**src/rtl/move_unpacker.sv**
```systemverilog
// move_unpacker
// Drains one square's move FIFO. Each FIFO word carries SLOTS 19-bit move
// slots under 8 fill bits. Words are read one at a time. The slots of a word
// are presented on a valid/ready port from the highest index down to 0, and
// slots marked invalid are dropped.
//
// Ports
//   clk        single clock, rising edge
//   reset_n    asynchronous active-low reset
//   start      one-cycle pulse that begins draining the FIFO (honoured only
//              in IDLE or DONE)
//   fifoIn     FIFO q word: [SLOTS*19+7 -: 8] fill, slot i at [i*19 +: 19]
//   fifoEmpty  FIFO empty flag
//   rden       FIFO read request, asserted only in READ
//   mvOut      current move; IMOV (19'h40000) whenever mvValid is low
//   mvValid    mvOut holds a valid move
//   mvReady    consumer accepts mvOut
//   moveCount  moves accepted since the last start, saturating at 255
//   busy       high in every state except IDLE and DONE
//   done       high while in DONE
module move_unpacker #(
  parameter int SLOTS = 8
) (
  input  logic                  clk,
  input  logic                  reset_n,
  input  logic                  start,
  input  logic [SLOTS*19+7:0]   fifoIn,
  input  logic                  fifoEmpty,
  output logic                  rden,
  output logic [18:0]           mvOut,
  output logic                  mvValid,
  input  logic                  mvReady,
  output logic [7:0]            moveCount,
  output logic                  busy,
  output logic                  done
);

  localparam int MV_W      = 19;
  localparam int SLOT_BITS = SLOTS * MV_W;
  localparam int IDX_W     = (SLOTS > 1) ? $clog2(SLOTS) : 1;

  localparam logic [MV_W-1:0]  IMOV     = 19'h40000;
  localparam logic [IDX_W-1:0] LAST_IDX = IDX_W'(SLOTS - 1);
  localparam logic [7:0]       CNT_MAX  = 8'hFF;

  typedef enum logic [2:0] {
    IDLE,
    CHECK,
    READ,
    WAIT,
    SCAN,
    DONE
  } state_t;

  state_t                 state_reg, state_next;
  logic [SLOT_BITS-1:0]   slots_reg, slots_next;
  logic [IDX_W-1:0]       idx_reg, idx_next;
  logic [7:0]             count_reg, count_next;

  logic [MV_W-1:0]        slot_word [SLOTS];
  logic [MV_W-1:0]        cur_slot;
  logic                   cur_valid;
  logic                   advance;

  // The fill byte carries no move data and is dropped on purpose.
  logic                   unused_fill;
  assign unused_fill = ^fifoIn[SLOT_BITS +: 8];

  // View the captured word as an array of slots.
  genvar gi;
  generate
    for (gi = 0; gi < SLOTS; gi++) begin : g_slot
      assign slot_word[gi] = slots_reg[gi*MV_W +: MV_W];
    end
  endgenerate

  assign cur_slot  = slot_word[idx_reg];
  assign cur_valid = ~cur_slot[MV_W-1];

  always_ff @(posedge clk or negedge reset_n) begin
    if (!reset_n) begin
      state_reg <= IDLE;
      slots_reg <= {SLOTS{IMOV}};
      idx_reg   <= LAST_IDX;
      count_reg <= '0;
    end else begin
      state_reg <= state_next;
      slots_reg <= slots_next;
      idx_reg   <= idx_next;
      count_reg <= count_next;
    end
  end

  // The outputs are decoded directly from the state. An asynchronous reset
  // therefore takes them to their idle values at once, without waiting for
  // a clock edge.
  always_comb begin
    state_next = state_reg;
    slots_next = slots_reg;
    idx_next   = idx_reg;
    count_next = count_reg;
    rden       = 1'b0;
    mvValid    = 1'b0;
    mvOut      = IMOV;
    busy       = 1'b1;
    done       = 1'b0;
    advance    = 1'b0;

    case (state_reg)
      IDLE: begin
        busy = 1'b0;
        if (start) begin
          count_next = '0;
          state_next = CHECK;
        end
      end

      CHECK: begin
        state_next = fifoEmpty ? DONE : READ;
      end

      READ: begin
        rden       = 1'b1;
        state_next = WAIT;
      end

      // The FIFO is non-show-ahead, so its q output becomes valid one cycle
      // after rden. That data is captured at the end of this cycle.
      WAIT: begin
        slots_next = fifoIn[SLOT_BITS-1:0];
        idx_next   = LAST_IDX;
        state_next = SCAN;
      end

      SCAN: begin
        if (cur_valid) begin
          mvValid = 1'b1;
          mvOut   = cur_slot;
          advance = mvReady;
          if (mvReady && (count_reg != CNT_MAX)) begin
            count_next = count_reg + 8'd1;
          end
        end else begin
          advance = 1'b1;
        end

        // The next word is requested only after the last slot of the
        // current word has gone.
        if (advance) begin
          if (idx_reg == '0) begin
            state_next = CHECK;
          end else begin
            idx_next = idx_reg - IDX_W'(1);
          end
        end
      end

      DONE: begin
        busy = 1'b0;
        done = 1'b1;
        if (start) begin
          count_next = '0;
          state_next = CHECK;
        end
      end

      default: begin
        busy       = 1'b0;
        state_next = IDLE;
      end
    endcase
  end

  assign moveCount = count_reg;

endmodule

```
**config.mk**
```make
export PLATFORM = asap7
export DESIGN_NAME = move_unpacker
export DESIGN_NICKNAME = d
export VERILOG_FILES = /design/src/rtl/move_unpacker.sv
export SDC_FILE = /design/constraint.sdc
export NUM_CORES = 1
export LEC_CHECK = 0
export BUFFER_PORTS_ARGS = -buffer_cell BUFx2_ASAP7_75t_R
export CORE_ASPECT_RATIO = 2
export CORE_MARGIN = 1.2
export CORE_UTILIZATION = 50
export CORNER = TC
export CTS_CLUSTER_DIAMETER = 5
export DETAILED_ROUTE_END_ITERATION = 12
export PLACE_DENSITY = 0.74
export SETUP_SLACK_MARGIN = 10.0
export SKIP_LAST_GASP = 1
export SLEW_MARGIN = 20
export SYNTH_ARGS = -nofsm -noshare
export SYNTH_HDL_FRONTEND = slang
export SYNTH_SLANG_ARGS = --single-unit
```
**constraint.sdc**
```tcl
# times in ps, capacitances in fF
create_clock -name clk -period 870 [get_ports clk]
set_clock_uncertainty 15 [all_clocks]
set_input_delay 43.5 -clock clk [delete_from_list [all_inputs] [get_ports clk]]
set_output_delay 43.5 -clock clk [all_outputs]
set_load 10 [all_outputs]
```
# Word level (Yosys, flattened, before mapping)
# Cells that the tools add are included.
# W data, S select, Z words.
[op_classes]
n_lt_le_gt_ge = 1
reduce_logical = 10
add_sub_neg = 2
n_mux = 24
eq_ne = 12
n_bitwise = 1
[op_table]
columns = ["operator", "count"]
rows = [
  ["$mux W19", 4],
  ["$bmux W19 S3", 1],
  ["$mux W8", 3],
  ["$mux W3", 6],
  ["$pmux W8 S2", 1],
  ["$pmux W3 S5", 1],
  ["$ne A2 B2 Y1 const B", 5],
  ["$add A8 B1 Y8 const B", 1],
  ["$ne A8 B8 Y1 const B", 1],
  ["$mux W1", 7],
  ["$eq A3 B2 Y1 const B", 2],
  ["$eq A3 B3 Y1 const B", 2],
  ["$logic_not A3 Y1", 2],
  ["$pmux W3 S2", 1],
  ["$reduce_and A3 Y1", 2],
  ["$ge A4 B4 Y1 const B", 1],
  ["$not A3 Y4", 1],
  ["$reduce_and A4 Y1", 1],
  ["$reduce_bool A2 Y1", 2],
  ["$reduce_or A4 Y1", 1],
  ["$eq A3 B1 Y1 const B", 1],
  ["$sub A3 B1 Y3 const B", 1],
  ["$ne A2 B1 Y1 const B", 1],
  ["$reduce_or A2 Y1", 1],
  ["$logic_and A1 B1 Y1", 1],
]
[word_totals]
in_bits = 165
regBits = 166
elab_cells = 54

# Logic depth before layout (Yosys ltp)
# Gate-level depths: netlist of run 1.
[logic_depth]
depth_word = 8
mapped_depth = 7

# Worst setup path before layout of run 1
# Ideal clock, no wire load.
[synth_path]
path_type = "register -> output"
from = "register state_reg[2]"
to = "output mvOut[18]"
slack_ps = 504.8
path_stages_with_launch = 6
arrival_time_ps = 306.7
cell_sequence = "DFFASRHQNx1 -> INVx1 -> AND3x1 -> AND3x1 -> BUFx2 -> INVx1"
[synth_between]
elab_chain_len = 2
[synth_lines]
columns = ["item", "line_no", "text"]
rows = [
  ["from (decl)", "55", "state_t state_reg, state_next;"],
  ["from (signal assigned)", "87", "state_reg <= state_next;"],
  ["$eq A3 B3 Y1", "109", "case (state_reg)"],
  ["$mux W19", "109", ""],
  ["to (decl)", "30", "output logic [18:0] mvOut,"],
]
# No other way between the ends.

# Final worst setup path of run 1
[layout_path]
from = "register idx_reg[2]"
to = "output mvOut[8]"
[layout_between]
elab_chain_len = 6
[layout_lines]
columns = ["item", "line_no", "text"]
rows = [
  ["from (decl)", "57", "logic [IDX_W-1:0] idx_reg, idx_next;"],
  ["from (signal assigned)", "89", "idx_reg <= idx_next;"],
  ["$not A3 Y4 (implied by the code)", "77", "assign cur_slot = slot_word[idx_reg];"],
  ["$bmux W19 S3", "77", ""],
  ["$mux W19 (implied by the code) (2 in a row)", "77", ""],
  ["$mux W19", "136", "if (cur_valid) begin"],
  ["$mux W19", "109", ""],
]
# No other way between the ends. The select of a mux whose other input is x is not followed.

==> results of run 1 <==
## synthesized netlist by cell type, types with 2 or more instances
cell | number | share of area [%]
NAND2x1 | 67 | 4.6
AO21x1 | 197 | 14
OAI22x1 | 3 | 0.34
OR4x1 | 2 | 0.16
OA211x2 | 72 | 6.6
AND2x2 | 85 | 5.8
NOR2x1 | 95 | 6.5
OR2x2 | 3 | 0.21
OAI21x1 | 4 | 0.37
AND3x1 | 12 | 0.82
OA21x2 | 8 | 0.64
OA22x2 | 2 | 0.23
BUFx2 | 69 | 3.9
AND4x1 | 2 | 0.16
AO22x2 | 2 | 0.23
AND5x1 | 2 | 0.18
INVx1 | 95 | 3.3
DFFASRHQNx1 | 166 | 49
AO221x2 | 2 | 0.25
OR3x1 | 23 | 1.6
## power by group through the flow
stage	combinational (mW)	clock [mW]	sequential, mW
after floorplan	0.499	0	0.442
after global placement	0.559	0	0.453
after detailed placement	0.564	0	0.455
after CTS	0.611	0.254	0.451
after global routing	0.648	0.262	0.457
final	0.621	0.253	0.451
## final timing paths
| path | end | startpoint |
|---|---|---|
| max reg2reg | state_reg[2]$_DFFE_PN0P_ | idx_reg[2]$_DFFE_PN1P_ |
| min | idx_reg[2]$_DFFE_PN1P_ | mvReady |
| min in group asynchronous | slots_reg[83]$_DFFE_PN0P_ | reset_n |
| min reg2reg | moveCount[5]$_DFFE_PN0P_ | moveCount[5]$_DFFE_PN0P_ |
| max | mvOut[8] | idx_reg[2]$_DFFE_PN1P_ |
| max in group asynchronous | slots_reg[18]$_DFFE_PN1P_ | reset_n |
## stage by stage
| step | cell area (um2) | utilization, % |
|---|---|---|
| 3_3_place_gp | 149.1 | 59.25 |
| 2_1_floorplan | 134.7 | - |
| 6_report | 179.6 | 71.33 |
| 4_1_cts | 177.1 | 70.38 |
| 5_1_grt | 179.6 | 71.33 |
| 3_5_place_dp | 149.1 | 59.25 |
## routing by layer
metal | vias to the layer above | wire length [um] | global-route usage (%)
M7 | - | 0 | 0
M6 | 0 | 0 | 0
M5 | 4 | 143 | 3.985
M4 | 119 | 335 | 3.439
M3 | 747 | 1784 | 25.29
M2 | 5895 | 1115 | 25.04
M1 | 4135 | - | -
## logic make-up (layout without fill, tap and decap cells)
group	Yosys count	count (layout)	share of synthesized area, %
xor gates and xnor gates	1	1	0.1258
other	1	166	0.03430
buffers and inverters	164	637	7.202
AOI/OAI and AO/OA	295	295	22.70
and+or+nand+nor	295	295	20.59
DFF	166	166	49.34
## final cells by class
cell class,count,area share [%]
clock buffers,18,3.069
clock inverters,14,1.039
inverters,95,2.314
multi-input cells,591,30.84
flip-flops and latches,166,35.05
well taps,166,2.696
tie cells,166,4.044
repair buffers,510,20.95
## critical path: stages, from the launching register on
cell and delay (ps):
DFFASRHQNx1 139, INVx1 116, NAND2x1 42, OA22x2 41, AND3x1 86, OA211x2 42, BUFx2 39
==> results_tabular.tex, run 1 <==
\begin{tabular}{lr}
\hline
Metric & Value \\
\hline
\multicolumn{2}{l}{\textbf{Status}} \\
Run status & complete, no violations \\
\multicolumn{2}{l}{\textbf{Synth}} \\
Ys async rst share & 100.0\% \\
Number of distinct library cell variants in the gate-level netlist after synthesis & 31 \\
Top\_reg\_cell synth & DFFASRHQNx1 \\
Avg Synthesized Cell Area & 0.1383 um2 \\
Yosys warnings & 1 \\
Cells after synthesis & 922 \\
Sequential fraction of the synthesis area & 49.34\% \\
Count of state elements after synthesis & 166 \\
Syn Std Cell Area & 127.5 um2 \\
\multicolumn{2}{l}{\textbf{Finish}} \\
Footprint of the flip-flops and latches & 62.93 um2 \\
Area of combinational cells with multiple inputs & 55.37 um2 \\
Most common cell after layout, fill and taps aside & BUFx2 \\
Share of post-route cells with drive strength above 1 & 46.15\% \\
Final layout net count & 1,712 \\
Commonest cells after routing, fill and taps aside & BUFx2 (502), AO21x1 (197), DFFASRHQNx1 (166), TIEHIx1 (166) \\
Area overhead of the layout relative to synthesis & 40.79\% \\
Non-filler cells, final & 1,726 \\
\# diodes & 0 \\
Number of fillers in the final layout & 1,251 \\
Flip-flop count of the largest register, all copies and words added & 152 \\
\multicolumn{2}{l}{\textbf{Timing}} \\
Least setup slack across all paths after layout & 215.3 ps \\
Period minus WS final & 654.7 ps \\
Relative slew slack & 3.562\% \\
Worst slack on hold paths & 1.138 ps \\
Final slew viol count & 0 \\
Slew at the pin closest to its max-slew limit & 308.6 ps \\
Unrepaired setup endpoints after global routing & no \\
Top achievable clock speed & 1527 MHz \\
Final clock period utilization by the worst path & 75.26\% \\
Finish-stage setup viols & 0 \\
Setup\_tns & 0 ps \\
Final hold vios & 0 \\
\multicolumn{2}{l}{\textbf{Critical path}} \\
R2r setup slk & 348 ps \\
Startpoint types & flip-flop \\
Kind of end point of the critical path & output pin \\
Highest fanout seen on the critical path & 24 \\
Data arrival time of the critical path & 596 ps \\
Length in cells of the worst reg-to-reg path & 6 \\
Required @ worst endpoint & 812 ps \\
Critical path start-end classification & flip-flop to output pin \\
\multicolumn{2}{l}{\textbf{Clock tree}} \\
Sink count of the clock tree & 166 \\
Hold buffers post-CTS & 283 \\
Clock-pin slew of the registers on the worst-case setup and hold paths & 13 ps \\
Root buf cell & BUFx8 \\
Number of CTS-inserted buffers & 17 \\
Total of cells resized after clock tree synthesis & 0 \\
Clock Latency Late Sink & 81 ps \\
CTS Buffer Depth & 2 \\
H-tree Lvls & 4 \\
Clock tree from TritonCTS & done \\
Setup Fix Bufs, Post-CTS & 0 \\
\multicolumn{2}{l}{\textbf{Global route}} \\
Largest net degree at the start of global routing & 117 \\
Number of global-route vias before repair & 10,140 \\
Combined global-route utilization of all metal layers & 11.82\% \\
Wire length of the first global-routing pass & 5.190 mm \\
GRT Residual Overflow & 0 \\
\multicolumn{2}{l}{\textbf{Drt}} \\
Initial detailed-routing violation count & 283 \\
First-pass iteration count of the detailed router & 4 \\
Number of DRC violations after detailed routing & 0 \\
Antenna-violating nets left & 0 \\
Vias/cell & 6.315 \\
Total number of vias & 10,900 \\
Total wirelength of the detailed-routed design & 3.379 mm \\
Average wire per standard cell & 1.958 um \\
\multicolumn{2}{l}{\textbf{Pwr}} \\
Clock power frac & 19.1\% \\
Net switching power figure & 491.1 uW \\
Part of the power in combinational logic & 46.9\% \\
Sequential group share of total power & 34.0\% \\
Leakage & 130.4 nW \\
Internal cell power & 834.8 uW \\
Post-route total power & 1.326 mW \\
Pwr dens & 7385 nW/um2 \\
Max rail drop VDD & 5.735 mV \\
Net switching share of the total power & 37.04\% \\
\multicolumn{2}{l}{\textbf{Floorplanning}} \\
Number of core rows & 83 \\
Initial Util & 50.67\% \\
Die extent in y & 24.98 um \\
DIE AREA & 342.1 um2 \\
Area of the placeable core & 251.7 um2 \\
Ports placed on the boundary & 196 \\
Die Wd & 13.69 um \\
\multicolumn{2}{l}{\textbf{Worst hold path}} \\
Worst hold path type & input port to flip-flop \\
Count of cells along the worst hold path & 4 \\
\multicolumn{2}{l}{\textbf{Job}} \\
Number of violations of the max-capacitance limit & 0 \\
\multicolumn{2}{l}{\textbf{Placement}} \\
Half-perimeter wire length after detailed placement & 2.137 mm \\
Weighted congestion reported at the end of routability-driven placement & 0.5619 \\
Worst setup slack after placement & 308.1 ps \\
Total placed cells including tap cells & 1,378 \\
Number of port buffers & 187 \\
\hline
\end{tabular}
Note: power is estimated with default switching activity, not from simulation.
==> inputs of run 2 (changes only) <==
==> constraint.sdc (replaced) <==
# times in ps, capacitances in fF
create_clock -name clk -period 680 [get_ports clk]
set_clock_uncertainty 15 [all_clocks]
set_input_delay 34 -clock clk [delete_from_list [all_inputs] [get_ports clk]]
set_output_delay 34 -clock clk [all_outputs]
set_load 10 [all_outputs]
==> results_tabular.tex, run 2 (synthesis gave the netlist of run 1 again) <==
\begin{tabular}{lr}
\hline
Metric & Value \\
\hline
\multicolumn{2}{l}{\textbf{Global route}} \\
Wire length of the first global-routing pass & 5.001 mm (-3.6\%) \\
GRT Residual Overflow & 0 (unchanged) \\
Combined global-route utilization of all metal layers & 11.43\% (-0.40 points) \\
Number of global-route vias before repair & 10,040 (-0.95\%) \\
Largest net degree at the start of global routing & 127 (+8.5\%) \\
\multicolumn{2}{l}{\textbf{Drt}} \\
Average wire per standard cell & 1.900 um (-3.0\%) \\
Antenna-violating nets left & 0 (unchanged) \\
Initial detailed-routing violation count & 310 (+9.5\%) \\
Vias/cell & 6.214 (-1.6\%) \\
First-pass iteration count of the detailed router & 4 (unchanged) \\
Total number of vias & 11,170 (+2.5\%) \\
Total wirelength of the detailed-routed design & 3.416 mm (+1.1\%) \\
Number of DRC violations after detailed routing & 0 (unchanged) \\
\multicolumn{2}{l}{\textbf{Pwr}} \\
Max rail drop VDD & 6.626 mV (+16\%) \\
Leakage & 135.7 nW (+4.1\%) \\
Sequential group share of total power & 32.8\% (-1.2 points) \\
Clock power frac & 18.7\% (-0.4 points) \\
Internal cell power & 1.130 mW (+35\%) \\
Post-route total power & 1.754 mW (+32\%) \\
Pwr dens & 9500 nW/um2 (+29\%) \\
Net switching share of the total power & 35.58\% (-1.5 points) \\
Part of the power in combinational logic & 48.5\% (+1.6 points) \\
Net switching power figure & 624.0 uW (+27\%) \\
\multicolumn{2}{l}{\textbf{Finish}} \\
Commonest cells after routing, fill and taps aside & BUFx2 (576), AO21x1 (197), DFFASRHQNx1 (166), TIEHIx1 (166) \\
Flip-flop count of the largest register, all copies and words added & 152 (unchanged) \\
Final layout net count & 1,785 (+4.3\%) \\
Area of combinational cells with multiple inputs & 55.37 um2 (unchanged) \\
\# diodes & 0 (unchanged) \\
Most common cell after layout, fill and taps aside & BUFx2 \\
Share of post-route cells with drive strength above 1 & 48.53\% (+2.4 points) \\
Footprint of the flip-flops and latches & 62.93 um2 (unchanged) \\
Area overhead of the layout relative to synthesis & 44.78\% \\
Number of fillers in the final layout & 1,242 (-0.72\%) \\
\multicolumn{2}{l}{\textbf{Floorplanning}} \\
DIE AREA & 342.1 um2 (unchanged) \\
Area of the placeable core & 251.7 um2 (unchanged) \\
Number of core rows & 83 (unchanged) \\
Ports placed on the boundary & 196 (unchanged) \\
Die Wd & 13.69 um (unchanged) \\
Initial Util & 50.67\% (unchanged) \\
Die extent in y & 24.98 um (unchanged) \\
\multicolumn{2}{l}{\textbf{Critical path}} \\
Data arrival time of the critical path & 529 ps (-67 ps) \\
Kind of end point of the critical path & output pin \\
Required @ worst endpoint & 631 ps (-180 ps) \\
Highest fanout seen on the critical path & 115 (+380\%) \\
Critical path start-end classification & flip-flop to output pin \\
Startpoint types & flip-flop \\
\multicolumn{2}{l}{\textbf{Timing}} \\
Final slew viol count & 31 (+31) \\
Final clock period utilization by the worst path & 84.98\% \\
Relative slew slack & -4.520\% (-8.1 points) \\
Unrepaired setup endpoints after global routing & no \\
Top achievable clock speed & 1731 MHz \\
Setup\_tns & 0 ps (unchanged) \\
Finish-stage setup viols & 0 (unchanged) \\
Worst slack on hold paths & 5.189 ps (+4.051 ps) \\
Slew at the pin closest to its max-slew limit & 334.5 ps (+25.86 ps) \\
Period minus WS final & 577.8 ps \\
Final hold vios & 0 (unchanged) \\
\multicolumn{2}{l}{\textbf{Placement}} \\
Weighted congestion reported at the end of routability-driven placement & 0.5868 (+4.4\%) \\
Number of port buffers & 187 (unchanged) \\
Half-perimeter wire length after detailed placement & 2.103 mm (-1.6\%) \\
\multicolumn{2}{l}{\textbf{Worst hold path}} \\
Worst hold path type & input port to async pin \\
\multicolumn{2}{l}{\textbf{Clock tree}} \\
Clock-pin slew of the registers on the worst-case setup and hold paths & 15 ps (about the same) \\
H-tree Lvls & 4 (unchanged) \\
Number of CTS-inserted buffers & 17 (unchanged) \\
Root buf cell & BUFx8 \\
CTS Buffer Depth & 2 (unchanged) \\
Sink count of the clock tree & 166 (unchanged) \\
Clock tree from TritonCTS & done \\
Clock Latency Late Sink & 80 ps (about the same) \\
\multicolumn{2}{l}{\textbf{Job}} \\
Number of violations of the max-capacitance limit & 0 (unchanged) \\
\multicolumn{2}{l}{\textbf{Status}} \\
Run status & finished, violations left \\
Violations in the final reports & max-slew violations \\
\hline
\end{tabular}
run 2: final timing paths:
path,from,endpoint,slack [ps],cells past startpoint
max,idx_reg[1]$_DFFE_PN1P_,mvOut[5],102,7
min,reset_n,slots_reg[39]$_DFFE_PN0P_,5,5
max reg2reg,idx_reg[1]$_DFFE_PN1P_,state_reg[0]$_DFFE_PN0P_,244,7
min reg2reg,moveCount[5]$_DFFE_PN0P_,moveCount[5]$_DFFE_PN0P_,50,1
max in group asynchronous,reset_n,slots_reg[113]$_DFFE_PN1P_,538,5
min in group clk,mvReady,idx_reg[2]$_DFFE_PN1P_,7,5
run 2: layout make-up:
class                   instances  area share (%)
flip-flops and latches        166           34.08
clock buffers                  26           3.609
inverters                      95           2.250
repair buffers                583           23.29
well taps                     166           2.622
multi-input cells             591           29.99
tie cells                     166           3.932
clock inverters                 5          0.2290
run 2: layer usage:
metal,wire (um),track usage (%),up-vias
M2,1095,23.64,6068
M4,348,3.655,103
M6,0,0,0
M3,1849,24.87,722
M1,-,-,4279
M7,0,0,-
M5,122,3.562,0
run 2: through the flow:
stage	instances	area, um2	util (%)	setup WS (ps)
after floorplan	1087	134.7	-	324.3
after global placement	1379	149.2	59.26	203.3
after detailed placement	1379	149.2	59.26	203.8
after CTS	1694	177.1	70.34	116.5
after global routing	1798	184.6	73.36	100.0
final	1798	184.6	73.36	102.2
run 2: worst max-delay path, stage by stage, from the launching register on:
cell	delay (ps)
DFFASRHQNx1	64
BUFx6f	43
AND2x2	54
AO21x1	23
OA22x2	35
AND3x1	67
OA211x2	74
BUFx2	38
run 2: timing repair:
item                                   CTS  global route
endpoints found under the hold margin  233            58
hold buffers                           284           104
setup buffers                            0             0
run 2: power groups by stage:
stage | Combinational (mW) | Sequential, mW | Clock (mW)
after floorplan | 0.638 | 0.566 | 0
after global placement | 0.717 | 0.577 | 0
after detailed placement | 0.723 | 0.579 | 0
after CTS | 0.828 | 0.574 | 0.329
after global routing | 0.888 | 0.582 | 0.338
final | 0.851 | 0.575 | 0.328
